===== src/rtl/alu_arbiter.sv =====
// Two-port round-robin arbiter in front of a shared accumulator ALU; the ALU's same-cycle result is captured back to the issuing port.
// Optional `ALU_ARBITER_LOCK_EN` lets a port hold exclusive ownership across a multi-instruction sequence.

module alu_arbiter_port (
  input  logic       clock,
  input  logic       reset,
  input  logic       accept,
  input  logic       legal,
  input  logic [7:0] alu_result,
  output logic [7:0] result,
  output logic       result_valid,
  output logic       err
);
  always_ff @(posedge clock) begin
    if (reset) begin
      result       <= 8'h00;
      result_valid <= 1'b0;
      err          <= 1'b0;
    end else begin
      result_valid <= accept && legal;
      err          <= accept && !legal;
      if (accept && legal) result <= alu_result;
    end
  end
endmodule

module alu_arbiter (
  input  logic        clock,
  input  logic        reset,
  input  logic        req0_valid,
  input  logic [11:0] req0_inst,
  input  logic        req0_lock,
  output logic        req0_ready,
  output logic [7:0]  req0_result,
  output logic        req0_result_valid,
  output logic        req0_err,
  input  logic        req1_valid,
  input  logic [11:0] req1_inst,
  input  logic        req1_lock,
  output logic        req1_ready,
  output logic [7:0]  req1_result,
  output logic        req1_result_valid,
  output logic        req1_err,
  output logic [11:0] alu_inst,
  output logic        alu_inst_wen,
  input  logic [7:0]  alu_result
);
  localparam int NUM_PORTS = 2;

  typedef enum logic [1:0] {RESET, IDLE, OWN0, OWN1} state_t;
  typedef struct packed {
    logic        valid;
    logic        lock;
    logic [11:0] inst;
  } req_t;

  state_t                          state;
  logic                            last;
  req_t [NUM_PORTS-1:0]            req;
  logic [NUM_PORTS-1:0]            grant, accept;
  logic [11:0]                     sel_inst;
  logic                            legal;
  logic [NUM_PORTS-1:0][7:0]       result;
  logic [NUM_PORTS-1:0]            result_valid, err;

  assign req[0] = {req0_valid, req0_lock, req0_inst};
  assign req[1] = {req1_valid, req1_lock, req1_inst};

  always_comb begin
    grant = '0;
    case (state)
      IDLE:
        if (req[0].valid && req[1].valid) grant = last ? 2'b01 : 2'b10;
        else                              grant = {req[1].valid, req[0].valid};
      OWN0:    grant[0] = req[0].valid;
      OWN1:    grant[1] = req[1].valid;
      default: grant = '0;
    endcase
  end

  assign accept   = grant & {req[1].valid, req[0].valid};
  assign sel_inst = accept[1] ? req[1].inst : req[0].inst;
  // Illegal opcodes are swallowed here so the ALU never sees them and never enters its sticky error state.
  assign legal        = sel_inst[11:8] <= 4'h9;
  assign alu_inst_wen = (|accept) && legal;
  assign alu_inst     = alu_inst_wen ? sel_inst : 12'h000;

  assign req0_ready = grant[0];
  assign req1_ready = grant[1];

  always_ff @(posedge clock) begin
    if (reset) begin
      state <= RESET;
      last  <= 1'b1;
    end else begin
      if (|accept) last <= accept[1];
      case (state)
        RESET: state <= IDLE;
`ifdef ALU_ARBITER_LOCK_EN
        IDLE:
          if (accept[0] && req[0].lock)      state <= OWN0;
          else if (accept[1] && req[1].lock) state <= OWN1;
        OWN0: if (!req[0].lock) state <= IDLE;
        OWN1: if (!req[1].lock) state <= IDLE;
`endif
        default: state <= IDLE;
      endcase
    end
  end

`ifndef ALU_ARBITER_LOCK_EN
  logic unused_lock;
  assign unused_lock = req[0].lock | req[1].lock;
`endif

  for (genvar p = 0; p < NUM_PORTS; p++) begin : g_port
    alu_arbiter_port u_port (
      .clock        (clock),
      .reset        (reset),
      .accept       (accept[p]),
      .legal        (legal),
      .alu_result   (alu_result),
      .result       (result[p]),
      .result_valid (result_valid[p]),
      .err          (err[p])
    );
  end

  assign req0_result       = result[0];
  assign req0_result_valid = result_valid[0];
  assign req0_err          = err[0];
  assign req1_result       = result[1];
  assign req1_result_valid = result_valid[1];
  assign req1_err          = err[1];
endmodule


===== config.mk =====
export PLATFORM = asap7
export DESIGN_NAME = alu_arbiter
export DESIGN_NICKNAME = d
export VERILOG_FILES = /design/src/rtl/alu_arbiter.sv
export SDC_FILE = /design/constraint.sdc
export NUM_CORES = 1
export LEC_CHECK = 0
export BUFFER_PORTS_ARGS = -buffer_cell BUFx2_ASAP7_75t_R
export CAP_MARGIN = 25
export CORE_UTILIZATION = 35
export CORNER = TC
export CTS_CLUSTER_DIAMETER = 50
export DETAILED_ROUTE_END_ITERATION = 10
export GPL_ROUTABILITY_DRIVEN = 0
export PLACE_DENSITY = 0.65
export SYNTH_ARGS = -nofsm -noshare
export SYNTH_HDL_FRONTEND = slang
export SYNTH_SLANG_ARGS = --single-unit

===== constraint.sdc =====
# times in ps, capacitances in fF
create_clock -name clock -period 350 [get_ports clock]
set_input_delay 52.5 -clock clock [delete_from_list [all_inputs] [get_ports clock]]
set_output_delay 52.5 -clock clock [all_outputs]
set_load 2 [all_outputs]

===== asap7_excerpts/config.mk =====
# From asap7/config.mk (excerpt)
# A value set with ?= is a default, which the design's own settings replace.
export DONT_USE_CELLS          = *x1p*_ASAP7* *xp*_ASAP7*
export DONT_USE_CELLS          += SDF* ICG*
export IO_PLACER_H             ?= M4
export IO_PLACER_V             ?= M5
export PLACE_DENSITY ?= 0.60
export MIN_ROUTING_LAYER       ?= M2
export MIN_CLK_ROUTING_LAYER   ?= M4
export MAX_ROUTING_LAYER       ?= M7

===== asap7_excerpts/tech.lef =====
# From asap7/lef/asap7_tech_1x_201209.lef (excerpt)
LAYER M1
  TYPE ROUTING ;
  DIRECTION VERTICAL ;
  PITCH 0.036 ;
  WIDTH 0.018 ;
END M1
LAYER M2
  TYPE ROUTING ;
  DIRECTION HORIZONTAL ;
  WIDTH 0.018 ;
  PITCH 0.045 0.036 ;
END M2
LAYER M3
  TYPE ROUTING ;
  DIRECTION VERTICAL ;
  PITCH 0.036 ;
  WIDTH 0.018 ;
END M3
LAYER M4
  TYPE ROUTING ;
  DIRECTION HORIZONTAL ;
  PITCH 0.048 ;
  WIDTH 0.024 ;
END M4
LAYER M5
  TYPE ROUTING ;
  DIRECTION VERTICAL ;
  PITCH 0.048 ;
  WIDTH 0.024 ;
END M5
LAYER M6
  TYPE ROUTING ;
  DIRECTION HORIZONTAL ;
  PITCH 0.064 ;
  WIDTH 0.032 ;
END M6
LAYER M7
  TYPE ROUTING ;
  DIRECTION VERTICAL ;
  PITCH 0.064 ;
  WIDTH 0.032 ;
  TYPE ROUTING ;
  DIRECTION VERTICAL ;
END M7
# From asap7/lef/asap7sc7p5t_28_R_1x_220121a.lef (excerpt)
SITE asap7sc7p5t
  CLASS CORE ;
  SIZE 0.054 BY 0.270 ;
END asap7sc7p5t

===== asap7_excerpts/setRC.tcl =====
# From asap7/setRC.tcl (excerpt)
# kohm/um and fF/um, for estimates until the routed wires are extracted.
set_layer_rc -layer M2 -resistance 4.62311E-02 -capacitance 1.84542E-01
set_layer_rc -layer M3 -resistance 3.63251E-02 -capacitance 1.53955E-01
set_layer_rc -layer M4 -resistance 2.03083E-02 -capacitance 1.89434E-01
set_layer_rc -layer M5 -resistance 1.93005E-02 -capacitance 1.71593E-01
set_layer_rc -layer M6 -resistance 1.18619E-02 -capacitance 1.76146E-01
set_layer_rc -layer M7 -resistance 1.25311E-02 -capacitance 1.47030E-01
set_wire_rc -signal -resistance 3.23151E-02 -capacitance 1.73323E-01
set_wire_rc -clock -resistance 5.13971E-02 -capacitance 1.44549E-01

===== asap7_excerpts/cells.lib =====
/* Excerpt of the cell library that the flow read, with its values unchanged. Cells: for some kinds
   of gate, the type with the most instances after synthesis (run 1). It also covers part of the
   worst setup path after layout (run 1). Some of that path's arcs have their delay table, with only
   the index points near the path's slews and loads. The other tables are samples, cut to their
   first index points. All files have the units and conditions of the first. Other cells, attributes
   and tables are omitted. */
/* asap7/lib/NLDM/asap7sc7p5t_AO_RVT_TT_nldm_211120.lib.gz */
library (asap7sc7p5t_AO_RVT_TT_nldm_211120) {
  delay_model : table_lookup;
  capacitive_load_unit (1,ff);
  leakage_power_unit : "1pW";
  time_unit : "1ps";
  voltage_unit : "1V";
  nom_temperature : 25;
  nom_voltage : 0.7;
  operating_conditions (PVT_0P7V_25C) {
    process : 1;
    temperature : 25;
    voltage : 0.7;
  }
  lu_table_template (delay_template_7x7_x1) {
    variable_1 : input_net_transition;
    variable_2 : total_output_net_capacitance;
  }
  cell (AO211x2_ASAP7_75t_R) {
    area : 0.23328;
    pin (Y) {
      direction : output;
      function : "(A1 * A2) + (B) + (C)";
      timing () {
        related_pin : "A2";
        timing_sense : positive_unate;
        timing_type : combinational;
        cell_rise (delay_template_7x7_x1) {
          index_1 ("10, 20");
          index_2 ("1.44, 2.88, 5.76");
          values ( \
            "27.8398, 31.7463, 38.4008", \
            "30.0779, 33.9826, 40.6225" \
          );
        }
      }
    }
    pin (A1) {
      direction : input;
      capacitance : 0.904652;
      rise_capacitance : 0.889725;
      fall_capacitance : 0.904652;
    }
    pin (A2) {
      direction : input;
      capacitance : 0.85239;
      rise_capacitance : 0.844793;
      fall_capacitance : 0.85239;
    }
    pin (B) {
      direction : input;
      capacitance : 0.820134;
      rise_capacitance : 0.806436;
      fall_capacitance : 0.820134;
    }
    pin (C) {
      direction : input;
      capacitance : 0.859869;
      rise_capacitance : 0.859869;
      fall_capacitance : 0.858046;
    }
  }
}
/* asap7/lib/NLDM/asap7sc7p5t_INVBUF_RVT_TT_nldm_220122.lib.gz */
library (asap7sc7p5t_INVBUF_RVT_TT_nldm_211120) {
  lu_table_template (delay_template_7x7_x1) {
    variable_1 : input_net_transition;
    variable_2 : total_output_net_capacitance;
  }
  cell (BUFx3_ASAP7_75t_R) {
    area : 0.08748;
    pin (Y) {
      direction : output;
      function : "A";
      timing () {
        related_pin : "A";
        timing_sense : positive_unate;
        timing_type : combinational;
        cell_fall (delay_template_7x7_x1) {
          index_1 ("5, 10, 20");
          index_2 ("2.88, 5.76, 11.52, 23.04");
          values ( \
            "18.8667, 22.6254, 29.2754, 41.9648", \
            "20.5664, 24.3236, 30.9962, 43.6936", \
            "24.2364, 27.9728, 34.4761, 47.1618" \
          );
        }
      }
    }
    pin (A) {
      direction : input;
      capacitance : 0.62959;
      rise_capacitance : 0.62959;
      fall_capacitance : 0.629566;
    }
  }
  cell (INVx1_ASAP7_75t_R) {
    area : 0.04374;
    leakage_power () {
      value : 51.1588;
    }
    pin (Y) {
      direction : output;
      function : "!A";
    }
    pin (A) {
      direction : input;
      capacitance : 0.619928;
      rise_capacitance : 0.619928;
      fall_capacitance : 0.619647;
    }
  }
  cell (INVx3_ASAP7_75t_R) {
    area : 0.0729;
    pin (Y) {
      direction : output;
      function : "!A";
      timing () {
        related_pin : "A";
        timing_sense : negative_unate;
        timing_type : combinational;
        cell_fall (delay_template_7x7_x1) {
          index_1 ("20, 40");
          index_2 ("1.44, 2.88");
          values ( \
            "8.38607, 10.9878", \
            "10.9016, 14.5221" \
          );
        }
      }
    }
    pin (A) {
      direction : input;
      capacitance : 1.76686;
      rise_capacitance : 1.76574;
      fall_capacitance : 1.76686;
    }
  }
}
/* asap7/lib/NLDM/asap7sc7p5t_OA_RVT_TT_nldm_211120.lib.gz */
library (asap7sc7p5t_OA_RVT_TT_nldm_211120) {
  cell (OA211x2_ASAP7_75t_R) {
    area : 0.11664;
    leakage_power () {
      value : 158.446;
    }
    pin (Y) {
      direction : output;
      function : "(A1 * B * C) + (A2 * B * C)";
    }
    pin (A1) {
      direction : input;
      capacitance : 0.488092;
      rise_capacitance : 0.483123;
      fall_capacitance : 0.488092;
    }
    pin (A2) {
      direction : input;
      capacitance : 0.516908;
      rise_capacitance : 0.516651;
      fall_capacitance : 0.516908;
    }
    pin (B) {
      direction : input;
      capacitance : 0.393812;
      rise_capacitance : 0.393812;
      fall_capacitance : 0.387549;
    }
    pin (C) {
      direction : input;
      capacitance : 0.404454;
      rise_capacitance : 0.404454;
      fall_capacitance : 0.395856;
    }
  }
}
/* asap7/lib/NLDM/asap7sc7p5t_SEQ_RVT_TT_nldm_220123.lib */
library (asap7sc7p5t_SEQ_RVT_TT_nldm_220123) {
  lu_table_template (delay_template_7x7) {
    variable_1 : input_net_transition;
    variable_2 : total_output_net_capacitance;
  }
  power_lut_template (passive_power_template_7x1) {
    variable_1 : input_transition_time;
  }
  cell (DFFHQNx1_ASAP7_75t_R) {
    area : 0.2916;
    leakage_power () {
      value : 229.737;
    }
    pin (QN) {
      direction : output;
      function : "IQN";
      timing () {
        related_pin : "CLK";
        timing_sense : non_unate;
        timing_type : rising_edge;
        cell_fall (delay_template_7x7) {
          index_1 ("20, 40, 80");
          index_2 ("1.44, 2.88");
          values ( \
            "55.6394, 63.9543", \
            "61.2689, 69.5821", \
            "69.0054, 77.3232" \
          );
        }
      }
    }
    pin (CLK) {
      direction : input;
      capacitance : 0.474736;
      rise_capacitance : 0.474467;
      fall_capacitance : 0.474736;
      internal_power () {
        when : "(!D * !QN)";
        fall_power (passive_power_template_7x1) {
          index_1 ("5, 10, 20");
          values ( \
            "0.573837, 0.570405, 0.564506" \
          );
        }
      }
    }
    pin (D) {
      direction : input;
      capacitance : 0.558822;
      rise_capacitance : 0.558822;
      fall_capacitance : 0.555706;
    }
    ff (IQN,IQNN) {
      clocked_on : "CLK";
      next_state : "!D";
    }
  }
}
/* asap7/lib/NLDM/asap7sc7p5t_SIMPLE_RVT_TT_nldm_211120.lib.gz */
library (asap7sc7p5t_SIMPLE_RVT_TT_nldm_211120) {
  lu_table_template (delay_template_7x7_x1) {
    variable_1 : input_net_transition;
    variable_2 : total_output_net_capacitance;
  }
  cell (AND2x2_ASAP7_75t_R) {
    area : 0.08748;
    leakage_power () {
      value : 149.786;
    }
    pin (Y) {
      direction : output;
      function : "(A * B)";
      timing () {
        related_pin : "B";
        timing_sense : positive_unate;
        timing_type : combinational;
        cell_fall (delay_template_7x7_x1) {
          index_1 ("5, 10, 20, 40, 80");
          index_2 ("1.44, 2.88");
          values ( \
            "19.0076, 22.1021", \
            "20.6979, 23.8095", \
            "24.3725, 27.4639", \
            "30.8326, 34.0313", \
            "39.9316, 43.3393" \
          );
        }
      }
    }
    pin (A) {
      direction : input;
      capacitance : 0.483326;
      rise_capacitance : 0.483326;
      fall_capacitance : 0.470103;
    }
    pin (B) {
      direction : input;
      capacitance : 0.526322;
      rise_capacitance : 0.526025;
      fall_capacitance : 0.526322;
    }
  }
}

## Use of the excerpt's cells after synthesis (run 1)

Cells by type:

| cell | count | area (um2) |
|---|---|---|
| AND2x2 | 27 | 2.362 |
| INVx1 | 25 | 1.094 |
| DFFHQNx1 | 22 | 6.415 |
| OA211x2 | 17 | 1.983 |
| BUFx3 | 2 | 0.175 |
| AO211x2 | 1 | 0.233 |
| INVx3 | 1 | 0.073 |
| types not in the excerpt (14) | 50 | 4.607 |
| total | 145 | 16.942 |

## Slew, load and delay along the final worst setup path (run 1)

Extracted parasitics: loads include the wires, and delays are computed at the effective capacitance, not at the whole load.

| start of the path | value |
|---|---|
| path type | register to output |
| clock arrival at the launching flip-flop | 46.5 ps |

Arcs:

| cell | pins | edges | input wire delay (ps) | slew at the input (ps) | fanout | load capacitance (fF) | cell delay (ps) |
|---|---|---|---|---|---|---|---|
| DFFHQNx1 | CLK to QN | rise to fall | 0.0 | 34.4 | 3 | 2.54 | 65.9 |
| INVx2 | A to Y | fall to rise | 0.2 | 33.2 | 2 | 1.52 | 13.8 |
| AO211x2 | A2 to Y | rise to rise | 0.1 | 15.3 | 5 | 4.33 | 36.1 |
| INVx3 | A to Y | rise to fall | 0.3 | 26.2 | 2 | 1.21 | 8.7 |
| BUFx3 | A to Y | fall to fall | 0.1 | 8.9 | 14 | 9.46 | 27.7 |
| AND2x2 | B to Y | fall to fall | 1.4 | 27.7 | 1 | 0.61 | 25.0 |
| AO21x1 | B to Y | fall to fall | 0.0 | 7.5 | 1 | 0.64 | 21.1 |
| AND2x2 | B to Y | fall to fall | 0.0 | 9.2 | 1 | 0.56 | 18.5 |
| BUFx2 | A to Y | fall to fall | 0.0 | 8.1 | 1 | 2.22 | 21.1 |

| end of the path | value |
|---|---|
| data arrival time | 287.0 ps |
| data required time | 297.5 ps |
| slack | 10.5 ps |

==> impl_metrics.toml, run 1 <==
[final_layout]
nets = 254
final_common_cell = "BUFx2"
drive_gt1_share_pct = 60.9
layout_common_cells = "BUFx2, AND2x2, INVx1, DFFHQNx1, OA211x2"
syn_to_final_growth_pct = 39.6
fin_cells = 265
num_antenna_cells = 0
final_util_pct = 50.7

[clock_tree]
htreeDepth = 1
cts_sinks = 22
cts_tree = "built"
clk-insertion-delay-late_ps = 47
cts_inserted_buffers = 3
clkTransAtPathRegs_ps = 37
root_buffer = "BUFx2"
cts.path.max_buffers = 2
cts_hold_buf = 0

[power_and_ir_drop]
vdd_drop_max_uv = 1720
power.leakage_uw = 0.0221
p_per_area_mw_per_mm2 = 6800

[placement]
dp_hpwl_um = 305
port_buffers = 70
dp_cells = 260

[die]
die_w_um = 8.96
die_h_um = 8.96
rows = 25
dieArea_um2 = 80.2
start_util_pct = 36.3
io_pins = 73
core_area_um2 = 46.7

[logic_synthesis]
synth-seq-cells = 22
synth-simple-area-share_pct = 28.0
yosysSeqAreaShare_pct = 37.9
ys_warn_count = 1
syn_area_um2 = 16.9
ys_types = 21
synth_compound_area_share_pct = 22.1
synth_comb_area_leader = "simple AND/OR/NAND/NOR gates"
syn_inst = 145
postSynthAreaPerCell_um2 = 0.117
synth_xor_area_share_pct = 0
synth_fa_ha_area_share_pct = 0
synthesis.nets = 183

[routing]
wl_m2_um = 123
wl_m3_um = 162
wl_um = 375
num_vias = 1438
ant_nets = 0
vias_per_cell = 5.43
highest_layer = "M5"
drc = 0
drt-pass1-iter-count = 4
drt_iter0_markers = 25
routedWlPerCell_um = 1.42
wl_m4_um = 37

[setup_path]
r2r_cells = 6
cp_max_fo = 14
path_class = "flip-flop to output port"
rr_startpoint = "last$_SDFFE_PP1P_"
cp-end-kind = "output port"
start_kind = "flip-flop"
required_ps = 298
reg2reg_to = "g_port[0].u_port.result[1]$_SDFFE_PP0P_"
cp.arrival_ps = 287
r2r_slack_ps = 73

[min_path]
min_from = "reset"
hold_end = "g_port[1].u_port.result_valid$_SDFF_PP0_"
min_path_type = "input pin to flip-flop"
whs_path_depth = 2

[global_routing]
overflow = 0
grt_pass1_wl_um = 584
grt.total_usage_pct = 5.68
grt_max_degree = 20
grt_pass1_vias = 1386

[sta]
rsz0062_at_grt = "no"
slew_headroom_pct = 67.3
fin_crit_sh_pct = 97.0
slew_viol_final = 0
fmax_ghz = 2.95
finalHoldViolCount = 0
tightest_slew_ps = 105
fin_crit_ps = 340
finalClockSkew_ps = 2.76
tns_ps = 0
setup_viol_count_final = 0

[outcome]
status = "finished clean"

[job]
max_cap_violations = 0
## kinds of logic after synthesis
group | after synthesis
and+or+nand+nor | 51
buffers and inverters | 37
AOI/OAI and AO/OA | 35
DFF | 22
## where the power goes
| part | total (uW) | leakage (uW) | internal, uW | switching, uW |
|---|---|---|---|---|
| registers | 81.0 | 0.00490 | 79.0 | 2.03 |
| clock network | 35.8 | 0.000341 | 14.1 | 21.7 |
| logic | 44.0 | 0.0169 | 23.8 | 20.2 |
| total | 161 | 0.0221 | 117 | 43.9 |
## routing by layer
layer  up-vias  track usage [%]
M1         611                -
M2         683             10.7
M3          92             10.5
M4          52             2.57
M5           0             4.34
M6           0                0
M7           -                0
## cells in the mapped netlist, drive strengths merged
master | instances | area [um^2]
INV | 28 | 1.28
AND2 | 27 | 2.36
DFFHQN | 22 | 6.42
OA211 | 17 | 1.98
AO21 | 15 | 1.31
BUF | 9 | 0.758
NAND2 | 8 | 0.700
OR4 | 7 | 0.714
NOR3 | 2 | 0.321
OR2 | 2 | 0.175
OR3 | 2 | 0.175
AND3 | 1 | 0.0875
AO211 | 1 | 0.233
NOR2 | 1 | 0.0875
OA21 | 1 | 0.102
OAI21 | 1 | 0.117
OR5 | 1 | 0.117
## cell type report
class | count | area [um^2]
Inverter | 28 | 1.28
Timing Repair Buffer | 75 | 5.54
Fill cell | 280 | 23.0
Multi-Input combinational cell | 86 | 8.62
Sequential cell | 22 | 6.42
Tap cell | 50 | 1.46
Clock buffer | 4 | 0.335
## registers in the layout, indices dropped and copies added, names as in the netlist
| name | cells |
|---|---|
| last | 1 |
| g_port.u_port.result_valid | 2 |
| state | 1 |
| g_port.u_port.err | 2 |
| g_port.u_port.result | 16 |
## critical path, stage by stage (launching register included)
cell and delay [ps]:
DFFHQNx1 66, INVx2 14, AO211x2 36, INVx3 9
BUFx3 28, AND2x2 25, AO21x1 21, AND2x2 19
BUFx2 21
## worst max-delay path by stage
stage / from / to / slack [ps] / depth (start not counted)
after detailed placement: req1_valid / alu_inst[11] / 39 / 7
after global routing: last$_SDFFE_PP1P_ / alu_inst[5] / 0.6 / 8
final: last$_SDFFE_PP1P_ / alu_inst[6] / 10 / 8
after global placement: req1_valid / alu_inst[11] / 37 / 7
after floorplan: last$_SDFFE_PP1P_ / alu_inst[11] / 74 / 6
after CTS: last$_SDFFE_PP1P_ / alu_inst[4] / 1 / 8
## through the flow
stage | power [uW] | cell area (um^2) | setup WS, ps | hold slack [ps]
finish | 161 | 23.6 | 10.5 | 17.3
global route | 165 | 23.6 | 0.600 | 16.2
CTS | 162 | 23.6 | 1.33 | 16.6
detailed placement | 128 | 23.1 | 38.6 | 69.7
global placement | 128 | 23.1 | 37.4 | 68.2
floorplan | 112 | 16.9 | 73.6 | 49.9
## repair_timing
action,in CTS,in global routing
resized for setup,1,0
gates cloned,0,0
pin swaps,0,1
setup buffers,0,1
setup endpoints to repair,12,12
No activity file was read; power rests on OpenSTA's default activity.
==> inputs of run 2 (changes only) <==
--- a/config.mk
+++ b/config.mk
@@ -5,6 +5,7 @@
 export SDC_FILE = /design/constraint.sdc
 export NUM_CORES = 1
 export LEC_CHECK = 0
+export ABC_AREA = 1
 export BUFFER_PORTS_ARGS = -buffer_cell BUFx2_ASAP7_75t_R
 export CAP_MARGIN = 25
 export CORE_UTILIZATION = 35
@@ -12,7 +13,8 @@
 export CTS_CLUSTER_DIAMETER = 50
 export DETAILED_ROUTE_END_ITERATION = 10
 export GPL_ROUTABILITY_DRIVEN = 0
-export PLACE_DENSITY = 0.65
 export SYNTH_ARGS = -nofsm -noshare
 export SYNTH_HDL_FRONTEND = slang
+export SYNTH_HIERARCHICAL = 1
+export SYNTH_MINIMUM_KEEP_SIZE = 0
 export SYNTH_SLANG_ARGS = --single-unit
==> constraint.sdc (replaced) <==
# times in ps, capacitances in fF
create_clock -name clock -period 350 [get_ports clock]
set_input_delay 52.5 -clock clock [delete_from_list [all_inputs] [get_ports clock]]
set_output_delay 52.5 -clock clock [all_outputs]
set_load 5 [all_outputs]
==> run 2 against run 1 <==
Worst hold slack gained 8.3 ps. Via count is 20% higher. Highest routed layer unchanged. Worst setup slack lost 5.7 ps. Sequential share of layout area decreased by 7.6 points. Critical path depth is the same. Combinational power up 86%. Synthesized area increased by 52%. Clock skew is 0.36 ps higher. Critical path type unchanged. Clock power is 13% lower. Utilization fell by 4.7 points. Maximum frequency shrank 1.6%. Largest power group is now combinational logic. Flip-flop and latch count did not move.
==> impl_metrics.toml, run 2 <==
[logic_synthesis]
synth_top_area_cell = "DFFHQNx1"
postSynthAreaPerCell_um2 = 0.135
syn_area_um2 = 25.7
synth_area_leaders = "DFFHQNx1, AOI21x1, NAND3x1"
ys_warn_count = 34
synth_common_cells = "INVx1, AOI21x1, DFFHQNx1"
synthesis.nets = 228
async_flop_share_pct = 0
synth-seq-cells = 22
yosysSeqAreaShare_pct = 24.9
ys.flop_type = "DFFHQNx1"
ys_types = 21
synth.most_common_cell = "INVx1"
syn_inst = 190
synth_top_area_share_pct = 24.9

[sta]
fin_crit_ps = 345
rsz0062_at_grt = "yes"
slew_viol_final = 0
finalHoldViolCount = 0
tns_ps = 0
fmax_ghz = 2.90
tightest_slew_ps = 122
slew_headroom_pct = 62.0
setup_viol_count_final = 0
fin_crit_sh_pct = 98.6
finalClockSkew_ps = 3.12

[power_and_ir_drop]
p_per_area_mw_per_mm2 = 5870
vdd_drop_max_uv = 1300
power.leakage_uw = 0.0284

[final_layout]
nFillCells = 377
area.sequential_um2 = 6.42
fin_cells = 329
num_antenna_cells = 0
largest_register_ffs = 16
largestRegisters = "g_port.u_port/result: 16 flops, g_port.u_port/err: 2 flops, g_port.u_port/result_valid: 2 flops"
final_common_cell = "BUFx2"
stdcell_area_um2 = 32.8
drive_gt1_share_pct = 44.6
syn_to_final_growth_pct = 27.5
multiInputGateArea_um2 = 14.1
nets = 307
regMostFlops = "g_port.u_port/result"
layout_common_cells = "BUFx2, INVx1, AOI21x1, DFFHQNx1, BUFx3"

[min_path]
min_path_type = "input pin to flip-flop"

[global_routing]
grt_pass1_wl_um = 795
overflow = 0
grt.total_usage_pct = 5.50
grt_pass1_vias = 1805
grt_max_degree = 21

[die]
core_area_um2 = 71.4
dieArea_um2 = 112
io_pins = 73
die_h_um = 10.6
die_w_um = 10.6
rows = 31
start_util_pct = 36.0

[setup_path]
required_ps = 298
cp_max_fo = 5
crit_chain = "BUFx3, NOR2x2, OAI21x1, OAI21x1, AOI21x1, BUFx10, NOR3x1, BUFx3"
path_buf_inv = 3
crit_family = "buffers and inverters"
cp.arrival_ps = 293
cpPeakStageDelay_ps = 68
start_kind = "flip-flop"
cp_slowest_cell = "DFFHQNx1"
path_class = "flip-flop to output port"
cp-end-kind = "output port"

[placement]
port_buffers = 70
dp_hpwl_um = 382
dpl_cell_area_um2 = 30.8
dp_cells = 316

[clock_tree]
clk-insertion-delay-late_ps = 47
cts_inserted_buffers = 3
cts_sinks = 22
cts_tree = "built"
cts.path.max_buffers = 2
clkTransAtPathRegs_ps = 37
htreeDepth = 1
root_buffer = "BUFx2"

[outcome]
status = "finished clean"

[job]
max_cap_violations = 0

[routing]
routedWlPerCell_um = 1.45
ant_nets = 0
wl_um = 477
vias_per_cell = 5.23
drc = 0
drt_iter0_markers = 21
num_vias = 1722
drt-pass1-iter-count = 2
## run 2: changes by cell type after synthesis, sizes merged, moves of 3 or more
cell   previous run  this run
AND2             27         0
AND3              1        13
AO21             15         1
AOI21             0        42
BUF               9        16
INV              28        52
NAND2             8         5
NAND3             0        18
NOR3              2        12
OA211            17         1
OAI21             1         4
OR4               7         0
## run 2: worst min-delay path, delay by kind of cell
| family | cells | cell delay, ps |
|---|---|---|
| compound gates | 1 | 10 |
| buf+inv | 1 | 17 |
| simple gates | 1 | 12 |
## run 2: per-layer routing
metal	routed length, um	vias to the layer above	global-route usage (%)
M1	-	741	-
M2	174	861	11.1
M3	217	95	10.4
M4	71	25	3.91
M5	14	0	1.56
M6	0	0	0
M7	0	-	0
## run 2: metrics by stage
stage | setup slack, ps | hold slack, ps | total power [uW] | util, %
2_1_floorplan | 27.4 | 46.3 | 148 | -
3_3_place_gp | 30.4 | 67.9 | 157 | 43.2
3_5_place_dp | 31.5 | 68.4 | 157 | 43.2
4_1_cts | 0.820 | 25.3 | 189 | 44.5
5_1_grt | -8.64 | 25.0 | 199 | 46.0
6_report | 4.84 | 25.6 | 193 | 46.0
## run 2: cells by family after synthesis
| group | after synthesis | synth area share, % |
|---|---|---|
| buf+inv | 68 | 20.7 |
| compound gates | 49 | 22.2 |
| flops | 22 | 24.9 |
| simple gates | 51 | 32.2 |
## run 2: layout make-up
type / count / share of cell area [%]
flip-flops and latches: 22 / 19.5
clock buffers: 3 / 0.666
well taps: 62 / 5.51
multi-input cells: 100 / 42.8
inverters: 52 / 7.33
repair buffers: 90 / 24.1
## run 2: final timing paths
check | start | cells after the start | to | slack [ps]
max | last$_SDFFE_PP1P_ | 8 | alu_inst[0] | 5
min | alu_result[5] | 3 | g_port[1].u_port/result[5]$_SDFFE_PP0P_ | 26
max reg2reg | last$_SDFFE_PP1P_ | 11 | g_port[1].u_port/result[7]$_SDFFE_PP0P_ | 38
min reg2reg | g_port[1].u_port/result[3]$_SDFFE_PP0P_ | 3 | g_port[1].u_port/result[3]$_SDFFE_PP0P_ | 67
## run 2: timing repair
action / CTS / global route
resized for setup: 9 / 27
hold buffers: 0 / 0
hold endpoints to repair: 0 / 0
setup buffers: 5 / 4
cloned: 1 / 0
endpoints found under the setup margin: 13 / 13
pin swaps: 3 / 6
## run 2: where the power goes
group / total (uW) / internal [uW] / switching, uW
clock: 31.0 / 9.01 / 22.0
sequential: 79.9 / 77.7 / 2.18
combinational: 81.8 / 31.8 / 50.0
==> inputs of run 3 (changes only) <==
==> constraint.sdc (replaced) <==
# times in ps, capacitances in fF
create_clock -name clock -period 441 [get_ports clock]
set_input_delay 66.15 -clock clock [delete_from_list [all_inputs] [get_ports clock]]
set_output_delay 66.15 -clock clock [all_outputs]
set_load 5 [all_outputs]
==> run 3 against run 2 <==
Flip-flop and latch count unchanged. Via count down 2.4%. Total power down 25%. Critical path type unchanged. Register-to-register slack gained 51 ps. First-iteration DRC count rose by 100%. Utilization is 3.2 points lower. Worst setup slack gained 27 ps. Sequential share of layout area grew 1.4 points. Clock-buffer cell count stayed put. Clock skew up 0.18 ps. Final area is 6.9% lower. Worst hold slack gained 13 ps.
==> impl_metrics.toml, run 3 (synthesis results as in run 2) <==
[power_and_ir_drop]
p_per_area_mw_per_mm2 = 4730
power.leakage_uw = 0.0242
vdd_drop_max_uv = 1050

[global_routing]
grt_pass1_wl_um = 774
grt_pass1_vias = 1786
grt.total_usage_pct = 5.34
overflow = 0
grt_max_degree = 27

[clock_tree]
cts.path.max_buffers = 2
cts_hold_buf = 0
postCtsResizedCells = 0
postCtsSetupBuffers = 0
root_buffer = "BUFx2"
htreeDepth = 1
cts_inserted_buffers = 3
clk-insertion-delay-late_ps = 47
clkTransAtPathRegs_ps = 38
cts_sinks = 22
cts_tree = "built"

[setup_path]
r2r_slack_ps = 89
start_kind = "flip-flop"
r2r_cells = 10
crit_path_end = "alu_inst[10]"
rr_startpoint = "last$_SDFFE_PP1P_"
cpPeakStageDelay_ps = 74
crit_family = "buffers and inverters"
worst-path-stages = 8
crit_chain = "INVx3, NAND2x2, NAND2x1, OAI21x1, AOI21x1, BUFx6f, NOR3x1, BUFx2"
reg2reg_to = "g_port[1].u_port/result[3]$_SDFFE_PP0P_"
cp.arrival_ps = 343
path_buf_inv = 3
required_ps = 375
cp_slowest_cell = "DFFHQNx1"
cp-end-kind = "output port"
critPathLaunch = "last$_SDFFE_PP1P_"
cp_max_fo = 13
path_class = "flip-flop to output port"

[sta]
setup_ws_ps = 32.0
finalHoldViolCount = 0
fin_crit_sh_pct = 92.7
fmax_ghz = 2.45
setup_viol_count_final = 0
slew_headroom_pct = 61.7
rsz0062_at_grt = "no"
hold_ws_ps = 38.4
slew_viol_final = 0
tns_ps = 0
tightest_slew_ps = 123
finalClockSkew_ps = 3.30
fin_crit_ps = 409

[final_layout]
final_common_cell = "BUFx2"
layout_common_cells = "BUFx2, INVx1, AOI21x1, DFFHQNx1, NAND3x1"
largestRegisters = "g_port.u_port/result: 16 flops, g_port.u_port/err: 2 flops, g_port.u_port/result_valid: 2 flops"
syn_to_final_growth_pct = 18.8
fin_cells = 314
num_antenna_cells = 0
final_util_pct = 42.8
largest_register_ffs = 16
nets = 292
drive_gt1_share_pct = 40.9
regMostFlops = "g_port.u_port/result"
nFillCells = 397

[die]
rows = 31
die_w_um = 10.6
dieArea_um2 = 112
die_h_um = 10.6
start_util_pct = 36.0
core_area_um2 = 71.4
io_pins = 73

[placement]
dp_cells = 311
dp_hpwl_um = 369
dp_slack_ps = 69.9
port_buffers = 70

[routing]
wl_um = 458
drc = 0
drt-pass1-iter-count = 4
num_vias = 1681
routedWlPerCell_um = 1.46
drt_iter0_markers = 42
vias_per_cell = 5.35
ant_nets = 0

[outcome]
status = "finished clean"

[job]
max_cap_violations = 0

[min_path]
min_path_type = "input pin to flip-flop"
[run 3: worst min-delay path by stage]
stage,cells past startpoint,slack (ps),start,end
floorplan,1,60,reset,state[0]$_DFF_P_
global placement,3,68,g_port[0].u_port/result[2]$_SDFFE_PP0P_,g_port[0].u_port/result[2]$_SDFFE_PP0P_
detailed placement,3,68,g_port[1].u_port/result[5]$_SDFFE_PP0P_,g_port[1].u_port/result[5]$_SDFFE_PP0P_
CTS,3,38,alu_result[5],g_port[1].u_port/result[5]$_SDFFE_PP0P_
global route,3,37,alu_result[3],g_port[1].u_port/result[3]$_SDFFE_PP0P_
finish,3,38,alu_result[5],g_port[1].u_port/result[5]$_SDFFE_PP0P_
[run 3: per-layer routing]
layer / routed length [um] / track usage, % / up-vias
M1: - / - / 712
M2: 163 / 10.4 / 853
M3: 202 / 9.95 / 93
M4: 73 / 4.24 / 23
M5: 19 / 1.75 / 0
M6: 0 / 0 / 0
M7: 0 / 0 / -
[run 3: report_power, final]
part	switching [uW]	total [uW]	internal, uW
clock	17.7	24.8	7.15
combinational	37.7	56.1	18.3
sequential	1.86	63.5	61.7
[run 3: final cells by class]
type                            instances  area (um^2)  share of cell area, %
Multi-Input combinational cell        100         14.0                   45.8
Sequential cell                        22         6.42                   21.0
Inverter                               52         2.41                   7.87
Clock buffer                            3        0.219                  0.716
Timing Repair Buffer                   75         5.72                   18.7
Tap cell                               62         1.81                   5.92
[run 3: worst min-delay path, delay by kind of cell]
family | cells | cell delay, ps
buffers and inverters | 1 | 17
and+or+nand+nor | 1 | 12
AOI/OAI and AO/OA | 1 | 10
[run 3: through the flow]
stage          instance area (um^2)  power [uW]
6_report                       30.6         144
5_1_grt                        30.6         150
4_1_cts                        30.6         146
3_5_place_dp                   30.3         123
3_3_place_gp                   30.3         123
2_1_floorplan                  25.7         117
